[config.mk]
export PLATFORM = ihp-sg13g2
export DESIGN_NAME = mem_arbiter
export DESIGN_NICKNAME = d
export VERILOG_FILES = /design/src/rtl/mem_arbiter.sv
export SDC_FILE = /design/constraint.sdc
export NUM_CORES = 1
export LEC_CHECK = 0
export BUFFER_PORTS_ARGS = -buffer_cell sg13g2_buf_2
export CORE_MARGIN = 24
export CORE_UTILIZATION = 45
export DETAILED_ROUTE_END_ITERATION = 7
export HOLD_SLACK_MARGIN = 0.1
export PLACE_DENSITY_LB_ADDON = 0.1
export SLEW_MARGIN = 0
export SYNTH_ARGS = -nofsm -noshare
export SYNTH_HDL_FRONTEND = slang
export SYNTH_SLANG_ARGS = --single-unit
[constraint.sdc]
create_clock -name clk_i -period 1.57 [get_ports clk_i]
set_input_delay 0.0785 -clock clk_i [delete_from_list [all_inputs] [get_ports clk_i]]
set_output_delay 0.0785 -clock clk_i [all_outputs]
set_load 0.05 [all_outputs]
[src/rtl/mem_arbiter.sv]
// mem_arbiter: shares one single-ported memory bus between instruction fetch and load/store.
// Latency: a legal access acks 2 cycles after its request at minimum; an illegal access acks after 1 cycle.
// Backpressure: requests are levels held until ack; requests seen outside IDLE wait; bus stalls end at TIMEOUT.
// Ports: clk_i/rstn_i; fetch side if_req_i/if_addr_i -> if_ack_o/if_rdata_o/if_err_o;
//        data side d_req_i/d_we_i/d_size_i/d_sext_i/d_addr_i/d_wdata_i -> d_ack_o/d_rdata_o/d_err_o;
//        bus side mem_req_o/mem_we_o/mem_addr_o/mem_be_o/mem_wdata_o <- mem_rdata_i/mem_ack_i.
module mem_arbiter #(
    parameter int unsigned TIMEOUT = 255
) (
    input  logic        clk_i,
    input  logic        rstn_i,
    input  logic        if_req_i,
    input  logic [31:0] if_addr_i,
    output logic        if_ack_o,
    output logic [31:0] if_rdata_o,
    output logic        if_err_o,
    input  logic        d_req_i,
    input  logic        d_we_i,
    input  logic [1:0]  d_size_i,
    input  logic        d_sext_i,
    input  logic [31:0] d_addr_i,
    input  logic [31:0] d_wdata_i,
    output logic        d_ack_o,
    output logic [31:0] d_rdata_o,
    output logic        d_err_o,
    output logic        mem_req_o,
    output logic        mem_we_o,
    output logic [31:0] mem_addr_o,
    output logic [3:0]  mem_be_o,
    output logic [31:0] mem_wdata_o,
    input  logic [31:0] mem_rdata_i,
    input  logic        mem_ack_i
);

    typedef enum logic [1:0] {IDLE = 2'd0, BUS = 2'd1, DONE = 2'd2} state_t;

    // The counter reaching TIMEOUT ends the access, so the last waiting cycle is TIMEOUT-1.
    localparam logic [15:0] LP_CNT_LAST = 16'(TIMEOUT - 1);

    state_t      r_state;
    logic        r_last_d;     // 1 = data was granted last
    logic        r_own_d;      // owner of the access in flight
    logic        r_we;
    logic [1:0]  r_size;
    logic        r_sext;
    logic [1:0]  r_lane;
    logic [15:0] r_cnt;

    logic        w_any_req;
    logic        w_grant_d;
    logic        w_g_we;
    logic [1:0]  w_g_size;
    logic        w_g_sext;
    logic [31:0] w_g_addr;
    logic        w_g_illegal;
    logic [3:0]  w_g_be;
    logic [31:0] w_g_wdata;
    logic [31:0] w_shift;
    logic [31:0] w_ext;
    logic        w_finish;
    logic        w_owner_d;
    logic        w_rsp_err;
    logic [31:0] w_rsp_rdata;

    // Grant selection and lane formatting of the access about to be latched.
    always_comb begin
        w_any_req = if_req_i | d_req_i;
        // Data wins when alone, or on a tie when fetch was granted last.
        w_grant_d = d_req_i & (~if_req_i | ~r_last_d);
        w_g_we    = w_grant_d & d_we_i;
        w_g_size  = w_grant_d ? d_size_i : 2'd2;
        w_g_sext  = w_grant_d & d_sext_i;
        w_g_addr  = w_grant_d ? d_addr_i : if_addr_i;
        case (w_g_size)
            2'd0: begin
                w_g_illegal = 1'b0;
                w_g_be      = 4'b0001 << w_g_addr[1:0];
                w_g_wdata   = {4{d_wdata_i[7:0]}};
            end
            2'd1: begin
                w_g_illegal = w_g_addr[0];
                w_g_be      = 4'b0011 << w_g_addr[1:0];
                w_g_wdata   = {2{d_wdata_i[15:0]}};
            end
            2'd2: begin
                w_g_illegal = |w_g_addr[1:0];
                w_g_be      = 4'hF;
                w_g_wdata   = d_wdata_i;
            end
            default: begin
                w_g_illegal = 1'b1;
                w_g_be      = 4'hF;
                w_g_wdata   = d_wdata_i;
            end
        endcase
        if (!w_g_we) begin
            w_g_be = 4'hF;
        end
    end

    // Load extraction from the latched lane; aligned words pass through unshifted.
    always_comb begin
        w_shift = mem_rdata_i >> {r_lane, 3'b000};
        case (r_size)
            2'd0:    w_ext = r_sext ? {{24{w_shift[7]}}, w_shift[7:0]} : {24'd0, w_shift[7:0]};
            2'd1:    w_ext = r_sext ? {{16{w_shift[15]}}, w_shift[15:0]} : {16'd0, w_shift[15:0]};
            default: w_ext = w_shift;
        endcase
    end

    // Response for the access finishing this cycle: illegal grant in IDLE, or ack/timeout in BUS.
    always_comb begin
        w_finish    = 1'b0;
        w_owner_d   = r_own_d;
        w_rsp_err   = 1'b1;
        w_rsp_rdata = 32'd0;
        case (r_state)
            IDLE: begin
                w_finish  = w_any_req & w_g_illegal;
                w_owner_d = w_grant_d;
            end
            BUS: begin
                // An ack in the timeout cycle still completes normally.
                w_finish = mem_ack_i | (r_cnt == LP_CNT_LAST);
                if (mem_ack_i) begin
                    w_rsp_err   = 1'b0;
                    w_rsp_rdata = !r_own_d ? mem_rdata_i : (r_we ? 32'd0 : w_ext);
                end
            end
            default: ;
        endcase
    end

    always_ff @(posedge clk_i or negedge rstn_i) begin
        if (!rstn_i) begin
            r_state     <= IDLE;
            r_last_d    <= 1'b1;
            r_own_d     <= 1'b0;
            r_we        <= 1'b0;
            r_size      <= 2'd0;
            r_sext      <= 1'b0;
            r_lane      <= 2'd0;
            r_cnt       <= 16'd0;
            if_ack_o    <= 1'b0;
            if_rdata_o  <= 32'd0;
            if_err_o    <= 1'b0;
            d_ack_o     <= 1'b0;
            d_rdata_o   <= 32'd0;
            d_err_o     <= 1'b0;
            mem_req_o   <= 1'b0;
            mem_we_o    <= 1'b0;
            mem_addr_o  <= 32'd0;
            mem_be_o    <= 4'd0;
            mem_wdata_o <= 32'd0;
        end else begin
            if_ack_o <= 1'b0;
            d_ack_o  <= 1'b0;
            case (r_state)
                IDLE: begin
                    if (w_any_req) begin
                        r_last_d <= w_grant_d;
                        r_own_d  <= w_grant_d;
                        r_we     <= w_g_we;
                        r_size   <= w_g_size;
                        r_sext   <= w_g_sext;
                        r_lane   <= w_g_addr[1:0];
                        if (w_g_illegal) begin
                            r_state <= DONE;
                        end else begin
                            r_state     <= BUS;
                            r_cnt       <= 16'd0;
                            mem_req_o   <= 1'b1;
                            mem_we_o    <= w_g_we;
                            mem_addr_o  <= {w_g_addr[31:2], 2'b00};
                            mem_be_o    <= w_g_be;
                            mem_wdata_o <= w_g_wdata;
                        end
                    end
                end
                BUS: begin
                    if (!mem_ack_i) begin
                        r_cnt <= r_cnt + 16'd1;
                    end
                    if (w_finish) begin
                        r_state   <= DONE;
                        mem_req_o <= 1'b0;
                    end
                end
                DONE:    r_state <= IDLE;
                default: r_state <= IDLE;
            endcase
            if (w_finish) begin
                if (w_owner_d) begin
                    d_ack_o   <= 1'b1;
                    d_err_o   <= w_rsp_err;
                    d_rdata_o <= w_rsp_rdata;
                end else begin
                    if_ack_o   <= 1'b1;
                    if_err_o   <= w_rsp_err;
                    if_rdata_o <= w_rsp_rdata;
                end
            end
        end
    end

endmodule
* After elaboration in Yosys (flattened, before gate mapping)
Cells that the tools add are included. Widths: inputs -> output; s select.
Operators by class: shifts and indexed selects 3, multiply operators 0, reduce and logical (&&, ||, !) cells 12, add/subtract/negate cells 1, magnitude comparators 0, multiplexer cells 33, bitwise logic cells 11, div/mod/pow operators 0, equality and inequality tests 9
Operators with widths (number):
- $mux 32 | 7
- $pmux 32 s2 | 2
- $mux 16 | 3
- $pmux 16 s2 | 1
- $shr 32x5->32 | 1
- $add 16x1->16 const B | 1
- $eq 16x8->1 const B | 1
- $mux 1 | 10
- $mux 2 | 4
- $ne 2x2->1 const B | 4
- $pmux 4 s2 | 1
- $reduce_and 2->1 | 4
- $reduce_and 4->1 | 2
- $eq 2x1->1 const B | 3
- $logic_not 2->1 | 3
- $and 1x1->1 | 4
- $mux 4 | 1
- $not 1->1 | 4
- $pmux 1 s2 | 2
- $pmux 2 s2 | 1
- $shl 1x2->4 const A | 1
- $shl 2x2->4 const A | 1
- $or 1x1->1 | 3
- $pmux 1 s3 | 1
- other kinds (4) | 4
Storage, ports and cells: memory bits (writable) 0, input port bits 137, flip-flop bits (word level) 162, memories kept 0, latch bits 0, bits in read-only memories 0, logic and storage cells 88

* Longest topological paths before layout
Gate-level depths: netlist of run 1.
depth after elaboration 10, gate-level depth with buffers 11, depth with buffers taken out 6

* Worst setup path before layout of run 1
OpenSTA, ideal clock, no wires.
kind register to register, start register r_cnt[4], end register if_rdata_o[14], slack 0.217 ns, cell stages (with the launch flop) 11, library setup time 0.119 ns, data arrival time 1.233 ns, cell sequence dfrbpq_1 > buf_8 > nand4_1 > nand2b_1 > o21ai_1 > a21oi_2 > buf_4 > nand2b_1 > buf_4 > buf_8 > a21o_1
Between the ends: longest elaborated chain between the ends 4
Ends and longest elaborated chain:
- start: declaration | RTL line 47 | logic [15:0] r_cnt;
- start signal: assignment | RTL line 182 | r_cnt <= r_cnt + 16'd1;
- $eq 16x8->1 | RTL line 124 | w_finish = mem_ack_i | (r_cnt == LP_CNT_LAST);
- $or 1x1->1 | RTL line 124
- $pmux 1 s2 | RTL line 117 | case (r_state)
- $reduce_and 2->1 (no source line)
- end signal: assignment | RTL line 200 | if_rdata_o <= w_rsp_rdata;
- end: declaration | RTL line 15 | output logic [31:0] if_rdata_o,
No other way between the ends. A chain may end at the register's enable or synchronous reset.

* Final worst setup path of run 1
start register r_cnt[14], end register d_rdata_o[21]
Between the ends: longest elaborated chain between the ends 4
Ends and longest elaborated chain:
- $eq 16x8->1 | RTL line 124
- $or 1x1->1 | RTL line 124
- $pmux 1 s2 | RTL line 117
- $reduce_and 2->1 (no source line)
- end signal: assignment | RTL line 196 | d_rdata_o <= w_rsp_rdata;
- end: declaration | RTL line 24 | output logic [31:0] d_rdata_o,
No other way between the ends.

==> results of run 1 <==
## worst max-delay path, cell delays in order (launching register included)
cell	delay [ns]
dfrbpq_1	0.22
nor4_2	0.18
nand4_1	0.15
o21ai_1	0.17
a21oi_2	0.13
or2_1	0.19
buf_1	0.17
a21o_1	0.14
## power groups by stage
| stage | sequential [mW] | combinational, mW | clock, mW |
|---|---|---|---|
| 2_1_floorplan | 10.8 | 2.16 | 0 |
| 3_3_place_gp | 8.51 | 6.51 | 0 |
| 3_5_place_dp | 8.51 | 6.56 | 0 |
| 4_1_cts | 8.48 | 6.81 | 4.41 |
| 5_1_grt | 8.62 | 7.21 | 4.60 |
| 6_report | 8.47 | 6.83 | 4.38 |
## cell families (layout without fill, tap and decap cells)
family,Yosys count,count (layout),share of synthesized area [%]
AOI/OAI and AO/OA,205,205,14.8
buffers and inverters,79,602,4.59
DFF,162,162,54.9
muxes,100,100,12.8
other,1,2,0.0502
and+or+nand+nor,219,219,12.9
## path summary, 6_finish.rpt
| path | end | cells after the start |
|---|---|---|
| max reg2reg | d_rdata_o[21]$_DFFE_PN0P_ | 7 |
| min in group clk_i | r_sext$_DFFE_PN0P_ | 4 |
| max in group asynchronous | mem_addr_o[27]$_DFFE_PN0P_ | 5 |
| min | mem_wdata_o[12]$_DFFE_PN0P_ | 2 |
| max | d_rdata_o[21]$_DFFE_PN0P_ | 7 |
| min reg2reg | mem_be_o[1]$_DFFE_PN0P_ | 2 |
## synth_stat cells
library cell  instances
mux2_1               98
mux4_1                2
nor2b_1              27
and2_1               54
a221oi_1              9
buf_8                 4
nor2_1               28
dfrbpq_1            162
tielo                 1
a21oi_2               1
a21o_1               60
nand3b_1              3
or2_1                 3
buf_1                35
nand2b_1              9
nand4_1               7
nor3_1                6
nand2_1              59
nor4_1                3
inv_1                22
or3_1                 1
a22oi_1               5
o21ai_1              78
a21oi_1              52
buf_4                 6
and3_1                1
nand3_1              18
buf_2                12
## metrics by stage
step | util, % | worst slack (ns) | std cells
6_report | 68.0 | 0.113 | 1290
5_1_grt | 68.0 | -0.00627 | 1290
4_1_cts | 68.0 | 0.0590 | 1290
3_5_place_dp | 55.8 | 0.100 | 1099
3_3_place_gp | 55.8 | 0.116 | 1099
2_1_floorplan | - | 0.217 | 767
## layout make-up
| type | instances | area (µm²) |
|---|---|---|
| Clock buffer | 49 | 1500 |
| Timing Repair Buffer | 529 | 5710 |
| Fill cell | 1406 | 9960 |
| Sequential cell | 162 | 7940 |
| Clock inverter | 2 | 10.9 |
| Multi-Input combinational cell | 524 | 5880 |
| Inverter | 22 | 120 |
| Tie cell | 2 | 14.5 |
## state kept, by name, indices dropped and copies added (netlist names), 4 cells and up
| register | cells |
|---|---|
| d_rdata_o | 32 |
| mem_wdata_o | 32 |
| r_cnt | 16 |
| if_rdata_o | 32 |
| mem_addr_o | 30 |
| mem_be_o | 4 |
## routing by layer
metal | GRT usage (%) | vias to the layer above | part of all wire, %
Metal1 | - | 3843 | -
Metal2 | 25.9 | 3541 | 53
Metal3 | 15.8 | 194 | 43
Metal4 | 0.348 | 0 | 4.1
Metal5 | 0 | - | 0
## what timing repair did
action,4_1_cts,5_1_grt
endpoints found under the hold margin,135,0
resized for setup,0,3
setup endpoints to repair,0,19
hold buffers,140,0
setup buffers,0,0
==> impl_metrics.env, run 1 <==
export IMPL_maxSlewHeadroom_pct=86.9
export IMPL_path_clk_slew_ns=0.03
export IMPL_setup_violations_final=0
export IMPL_grt_pass1_vias=7966
export IMPL_fmax_mhz=687
export IMPL_die_width_um=227
export IMPL_fin_setup_tns_ns=0
export IMPL_cts_htree_levels=5
export IMPL_final_max_slew_viol_count=0
export IMPL_drt_iter0_drc=571
export IMPL_period_share_pct=92.8
export IMPL_dr_wl_metal3_mm=17.3
export IMPL_final_hold_viol_count=0
export IMPL_firstDrtPassIters=5
export IMPL_arrival_ns=1.71
export IMPL_antenna_found_initial=0
export IMPL_most_common_layout_cells="283 x buf_2, 162 x dfrbpq_1, 140 x dlygate4sd3_1"
export IMPL_avgViaCountPerCell=5.87
export IMPL_peakVddDrop_mv=11.7
export IMPL_rows=46
export IMPL_violations="max-fanout violations"
export IMPL_hold_ws_ns=0.268
export IMPL_p_comb_share_pct=34.7
export IMPL_critical_path_class="flop to flop"
export IMPL_total_power_mw=19.7
export IMPL_coreArea_um2=31100
export IMPL_antenna_left=0
export IMPL_yosys_area_top_type_share_pct=54.9
export IMPL_gp_congestion=0.581
export IMPL_clkPwrFrac_pct=22.3
export IMPL_p_leak_nw=823
export IMPL_metal2_length_mm=21.5
export IMPL_metal4WireLength_mm=1.67
export IMPL_drive_gt1_share_pct=26.7
export IMPL_cts_buffers=49
export IMPL_drc_errors=0
export IMPL_startpoint="r_cnt[14]$_DFFE_PN0P_"
export IMPL_n_tap_cell=0
export IMPL_r2r_slack_ns=0.11
export IMPL_critPathMaxFanout=8
export IMPL_portBuffers=272
export IMPL_power_frac_seq_pct=43.1
export IMPL_switchingPower_mw=6.34
export IMPL_status="finished with violations"
export IMPL_synth_largest_area_cell="dfrbpq_1"
export IMPL_cts_sinks=162
export IMPL_end_kind="flop"
export IMPL_place_area_um2=17400
export IMPL_layout_commonest_cell="buf_2"
export IMPL_n_antenna_cell=0
export IMPL_syn_to_final_growth_pct=46.4
export IMPL_root_buffer="buf_8"
export IMPL_synthTopCellsByArea="dfrbpq_1 55%, mux2_1 12%, a21o_1 5.3%"
export IMPL_die_area_um2=51700
export IMPL_drv_fanout=1
export IMPL_min_delay_path_class="input pin to async pin"
export IMPL_grt_first_pass_wirelength_mm=59.0
export IMPL_swShare_pct=32.2
export IMPL_gr_total_overflow=0
export IMPL_start_kind="flop"
export IMPL_die_height_um=227
export IMPL_synth_area_per_cell_um2=18.9
export IMPL_ys_types=28
export IMPL_yosys_warnings=1
export IMPL_max_cap_viol_count=0
export IMPL_via_count=7578
export IMPL_layout_min_cycle_time_ns=1.46
export IMPL_wire_per_inst_um=31.4
export IMPL_skew_ns=0.00706
export IMPL_dp_hpwl_mm=29.9
export IMPL_io_pins=275
export IMPL_ys_ff_latch=162
export IMPL_ys_seq_area_share_pct=54.9
export IMPL_final_area_um2=21200
export IMPL_clk_latency_ns=0.37
export IMPL_r2r_start="r_cnt[14]$_DFFE_PN0P_"
export IMPL_tritoncts="done"
export IMPL_p_int_mw=13.3
export IMPL_power_density_nw_per_um2=929
export IMPL_worst_slew_pin_transition_ns=0.327
export IMPL_cts_path_max_buffers=3
export IMPL_grt_usage_pct=10.2
export IMPL_grt_max_degree=17
export IMPL_syn_inst=766
export IMPL_initial_core_util_pct=46.5
export IMPL_final_nets=1427
export IMPL_syn_cell_area_um2=14500
export IMPL_routed_wl_mm=40.5
export IMPL_cp_required_ns=1.82
Note: power is estimated with default switching activity, not from simulation.
==> inputs of run 2 (changes only) <==
--- a/config.mk
+++ b/config.mk
@@ -11,6 +11,7 @@
 export DETAILED_ROUTE_END_ITERATION = 7
 export HOLD_SLACK_MARGIN = 0.1
 export PLACE_DENSITY_LB_ADDON = 0.1
+export RECOVER_POWER = 100
 export SLEW_MARGIN = 0
 export SYNTH_ARGS = -nofsm -noshare
 export SYNTH_HDL_FRONTEND = slang
==> impl_metrics.env, run 2 (synthesis gave the netlist of run 1 again) <==
export IMPL_antenna_found_initial=0
export IMPL_crit_top_cell="buf_2"
export IMPL_max_cap_viol_count=0
export IMPL_reg2reg_depth=8
export IMPL_final_nets=1427
export IMPL_root_buffer="buf_8"
export IMPL_drc_errors=0
export IMPL_path_cells="dlygate4sd3_1 > buf_2 > a21o_1 > a221oi_1 > o21ai_1 > buf_1 > buf_4 > buf_2 > mux2_1"
export IMPL_violations="max-fanout violations"
export IMPL_critPathBufInv=5
export IMPL_status="finished with violations"
export IMPL_grtUsagemetal4_pct=0.348
export IMPL_cp_num_cells=9
export IMPL_worst_slew_pin_transition_ns=0.328
export IMPL_tritoncts="done"
export IMPL_grt_first_pass_wirelength_mm=59.0
export IMPL_rows=46
export IMPL_reg2reg_to="if_rdata_o[24]$_DFFE_PN0P_"
export IMPL_grt_max_degree=17
export IMPL_fin_setup_tns_ns=0
export IMPL_p_leak_nw=820
export IMPL_skew_ns=0.00574
export IMPL_portBuffers=272
export IMPL_path_clk_slew_ns=0.03
export IMPL_crit_path_end="mem_addr_o[20]$_DFFE_PN0P_"
export IMPL_cp_required_ns=1.82
export IMPL_r2r_start="r_cnt[14]$_DFFE_PN0P_"
export IMPL_antenna_left=0
export IMPL_coreArea_um2=31100
export IMPL_use_metal3_pct=15.8
export IMPL_die_height_um=227
export IMPL_maxSlewHeadroom_pct=86.9
export IMPL_layout_min_cycle_time_ns=1.49
export IMPL_critical_path_class="input pin to flop"
export IMPL_metal2_usage_pct=25.9
export IMPL_fmax_mhz=671
export IMPL_n_tap_cell=0
export IMPL_startpoint="d_addr_i[0]"
export IMPL_clk_latency_ns=0.37
export IMPL_syn_to_final_growth_pct=44.4
export IMPL_power_density_nw_per_um2=924
export IMPL_critPathMaxFanout=8
export IMPL_gp_congestion=0.581
export IMPL_drt_iter0_drc=513
export IMPL_slowest_stage="dlygate4sd3_1"
export IMPL_grt_setup_unrepaired="false"
export IMPL_reg_top3="d_rdata_o (32), if_rdata_o (32), mem_wdata_o (32)"
export IMPL_final_max_slew_viol_count=0
export IMPL_final_hold_viol_count=0
export IMPL_critical_path_max_stage_delay_ns=0.36
export IMPL_cts_path_max_buffers=3
export IMPL_avgViaCountPerCell=5.86
export IMPL_layout_commonest_cell="buf_1"
export IMPL_gr_max_usage_layer="Metal2"
export IMPL_setup_violations_final=0
export IMPL_die_width_um=227
export IMPL_cts_htree_levels=5
export IMPL_min_delay_path_class="input pin to async pin"
export IMPL_routed_wl_mm=40.4
export IMPL_total_power_mw=19.3
export IMPL_cts_sinks=162
export IMPL_dp_hpwl_mm=29.9
export IMPL_n_antenna_cell=0
export IMPL_drive_gt1_share_pct=15.3
export IMPL_io_pins=275
export IMPL_most_common_layout_cells="243 x buf_1, 162 x dfrbpq_1, 140 x dlygate4sd3_1"
export IMPL_firstDrtPassIters=5
export IMPL_period_share_pct=94.9
export IMPL_grt_pass1_vias=7966
export IMPL_start_kind="input pin"
export IMPL_r2r_slack_ns=0.09
export IMPL_initial_core_util_pct=46.5
export IMPL_cts_buffers=49
export IMPL_via_count=7554
export IMPL_drv_fanout=1
export IMPL_end_kind="flop"
export IMPL_path_delay_family="buffers and inverters"
export IMPL_peakVddDrop_mv=12.1
export IMPL_arrival_ns=1.74
export IMPL_wire_per_inst_um=31.3
export IMPL_die_area_um2=51700
export IMPL_gr_total_overflow=0
export IMPL_grt_usage_pct=10.2
-- run 2: worst min-delay path by stage --
stage | startpoint | endpoint
CTS | rstn_i | mem_wdata_o[7]$_DFFE_PN0P_
floorplan | rstn_i | d_ack_o$_DFF_PN0_
detailed placement | d_sext_i | r_sext$_DFFE_PN0P_
global placement | d_sext_i | r_sext$_DFFE_PN0P_
global route | rstn_i | mem_wdata_o[12]$_DFFE_PN0P_
finish | rstn_i | mem_wdata_o[12]$_DFFE_PN0P_
-- run 2: layer usage --
layer,vias to the layer above,wire [µm]
Metal4,2,1570
Metal3,195,17300
Metal1,3838,-
Metal2,3519,21600
Metal5,-,2
-- run 2: area by class of cell --
| class | instances | area [µm²] |
|---|---|---|
| Sequential cell | 162 | 7940 |
| Clock inverter | 2 | 10.9 |
| Multi-Input combinational cell | 524 | 5880 |
| Fill cell | 1477 | 10200 |
| Timing Repair Buffer | 529 | 5430 |
| Clock buffer | 49 | 1500 |
| Inverter | 22 | 120 |
| Tie cell | 2 | 14.5 |
-- run 2: stage by stage --
stage / hold WS (ns) / setup slack (ns) / std cells / instance area, µm² / utilization, %
6_report: 0.281 / 0.0807 / 1290 / 20900 / 67.1
5_1_grt: 0.260 / 0.000441 / 1290 / 20900 / 67.1
3_5_place_dp: 0.259 / 0.100 / 1099 / 17400 / 55.8
3_3_place_gp: 0.259 / 0.116 / 1099 / 17400 / 55.8
2_1_floorplan: 0.176 / 0.217 / 767 / 14500 / -
4_1_cts: 0.243 / 0.0590 / 1290 / 21200 / 68.0
-- run 2: power breakdown --
| part | internal (mW) | switching [mW] |
|---|---|---|
| Clock | 3.02 | 1.35 |
| Combinational | 2.11 | 4.36 |
| Sequential | 7.86 | 0.594 |
-- run 2: repair_timing --
action,in CTS,in global routing
hold endpoints to repair,135,0
setup endpoints to repair,0,19
setup buffers,0,0
hold buffers,140,0
gates resized for setup,0,3
==> inputs of run 3 (changes only) <==
--- a/config.mk
+++ b/config.mk
@@ -11,7 +11,7 @@
 export DETAILED_ROUTE_END_ITERATION = 7
 export HOLD_SLACK_MARGIN = 0.1
 export PLACE_DENSITY_LB_ADDON = 0.1
-export RECOVER_POWER = 100
+export RECOVER_POWER = 50
 export SLEW_MARGIN = 0
 export SYNTH_ARGS = -nofsm -noshare
 export SYNTH_HDL_FRONTEND = slang
==> impl_metrics.env, run 3 (synthesis gave the netlist of run 1 again) <==
export IMPL_placed_cells=1099
export IMPL_metal2_length_mm=21.6
export IMPL_critical_path_max_stage_delay_ns=0.22
export IMPL_cp_required_ns=1.82
export IMPL_critical_path_class="flop to flop"
export IMPL_final_hold_viol_count=0
export IMPL_dp_hpwl_mm=29.9
export IMPL_portBuffers=272
export IMPL_final_nets=1427
export IMPL_p_leak_nw=821
export IMPL_place_area_um2=17400
export IMPL_total_power_mw=19.4
export IMPL_gp_congestion=0.581
export IMPL_fmax_mhz=687
export IMPL_most_common_layout_cells="205 x buf_1, 175 x buf_2, 162 x dfrbpq_1"
export IMPL_wire_per_inst_um=31.4
export IMPL_initial_core_util_pct=46.5
export IMPL_critPathMaxFanout=8
export IMPL_slowest_stage="dfrbpq_1"
export IMPL_antenna_found_initial=0
export IMPL_routed_wl_mm=40.4
export IMPL_fill_cells=1455
export IMPL_drc_errors=0
export IMPL_n_tap_cell=0
export IMPL_grt_first_pass_wirelength_mm=59.0
export IMPL_setup_violations_final=0
export IMPL_worst_slew_pin_transition_ns=0.332
export IMPL_r2r_slack_ns=0.11
export IMPL_max_cap_viol_count=0
export IMPL_avgViaCountPerCell=5.85
export IMPL_rows=46
export IMPL_arrival_ns=1.71
export IMPL_postCtsSetupBuffers=0
export IMPL_violations="max-fanout violations"
export IMPL_path_cells="nor4_2 > nand4_1 > o21ai_1 > a21oi_2 > or2_1 > buf_1 > a21o_1"
export IMPL_status="finished with violations"
export IMPL_clk_latency_ns=0.37
export IMPL_power_density_nw_per_um2=925
export IMPL_end_kind="flop"
export IMPL_cts_buffers=49
export IMPL_period_share_pct=92.7
export IMPL_via_count=7549
export IMPL_die_width_um=227
export IMPL_fin_cells=1290
export IMPL_path_delay_family="simple AND/OR/NAND/NOR gates"
export IMPL_peakVddDrop_mv=12.1
export IMPL_drive_gt1_share_pct=18.3
export IMPL_drt_iter0_drc=482
export IMPL_drv_fanout=1
export IMPL_grt_max_degree=17
export IMPL_top_layer="Metal4"
export IMPL_antenna_left=0
export IMPL_n_antenna_cell=0
export IMPL_grt_usage_pct=10.2
export IMPL_tritoncts="done"
export IMPL_layout_commonest_cell="buf_1"
export IMPL_cts_path_max_buffers=3
export IMPL_gr_total_overflow=0
export IMPL_start_kind="flop"
export IMPL_path_clk_slew_ns=0.03
export IMPL_r2r_start="r_cnt[14]$_DFFE_PN0P_"
export IMPL_reg_top3="d_rdata_o (32), if_rdata_o (32), mem_wdata_o (32)"
export IMPL_critPathBufInv=1
export IMPL_startpoint="r_cnt[14]$_DFFE_PN0P_"
export IMPL_die_area_um2=51700
export IMPL_final_max_slew_viol_count=0
export IMPL_final_area_um2=21000
export IMPL_metal4WireLength_mm=1.49
export IMPL_cts_htree_levels=5
export IMPL_skew_ns=0.00553
export IMPL_die_height_um=227
export IMPL_final_util_pct=67.3
export IMPL_firstDrtPassIters=5
export IMPL_cts_sinks=162
export IMPL_layout_min_cycle_time_ns=1.46
export IMPL_grt_pass1_vias=7966
export IMPL_root_buffer="buf_8"
export IMPL_dr_wl_metal3_mm=17.3
export IMPL_io_pins=275
export IMPL_coreArea_um2=31100
export IMPL_min_delay_path_class="input pin to async pin"
export IMPL_maxSlewHeadroom_pct=86.7
export IMPL_syn_to_final_growth_pct=44.9
export IMPL_hold_ws_ns=0.280
run 3: changes by cell type in the layout (fill, tap and decap cells not counted):
cell / change
buf_4: +1
buf_2: +37
buf_1: -38
run 3: metrics by stage:
stage	TNS, ns	setup WS (ns)
6_report	0	0.114
4_1_cts	0	0.0590
2_1_floorplan	0	0.217
3_5_place_dp	0	0.100
3_3_place_gp	0	0.116
5_1_grt	-0.0162	-0.00627
run 3: final timing paths:
check | endpoint | depth (start not counted)
worst max-delay path | d_rdata_o[21]$_DFFE_PN0P_ | 7
worst min-delay path | mem_wdata_o[12]$_DFFE_PN0P_ | 2
worst max register to register | d_rdata_o[21]$_DFFE_PN0P_ | 7
worst min register to register | mem_be_o[1]$_DFFE_PN0P_ | 2
max in group asynchronous | d_rdata_o[21]$_DFFE_PN0P_ | 5
min in group clk_i | r_sext$_DFFE_PN0P_ | 4
run 3: report_power, final:
group          internal [mW]  total, mW  switching [mW]
registers               7.86       8.46           0.600
logic                   2.20       6.56            4.36
clock network           3.02       4.38            1.36
total                   13.1       19.4            6.32
run 3: area by class of cell:
cell class	instances	area [µm²]	area share [%]
timing repair buffer	529	5500	26.2
sequential	162	7940	37.9
clock inverter	2	10.9	0.0519
tie	2	14.5	0.0692
clock buffer	49	1500	7.18
multi-input combinational	524	5880	28.0
inverter	22	120	0.571
run 3: what timing repair did:
item	CTS	global route
endpoints found under the setup margin	0	19
gates resized for setup	0	3
hold buffers	140	0
endpoints found under the hold margin	135	0
run 3: routing by layer:
layer | GRT usage (%) | up-vias
Metal5 | 0 | -
Metal3 | 15.8 | 205
Metal2 | 25.9 | 3501
Metal1 | - | 3843
Metal4 | 0.348 | 0
run 3: worst reg2reg max path, delay by kind of cell (launching register included):
kind,cells,stage delay [ns]
compound gates,3,0.44
buf+inv,1,0.16
simple gates,3,0.52
flops,1,0.22
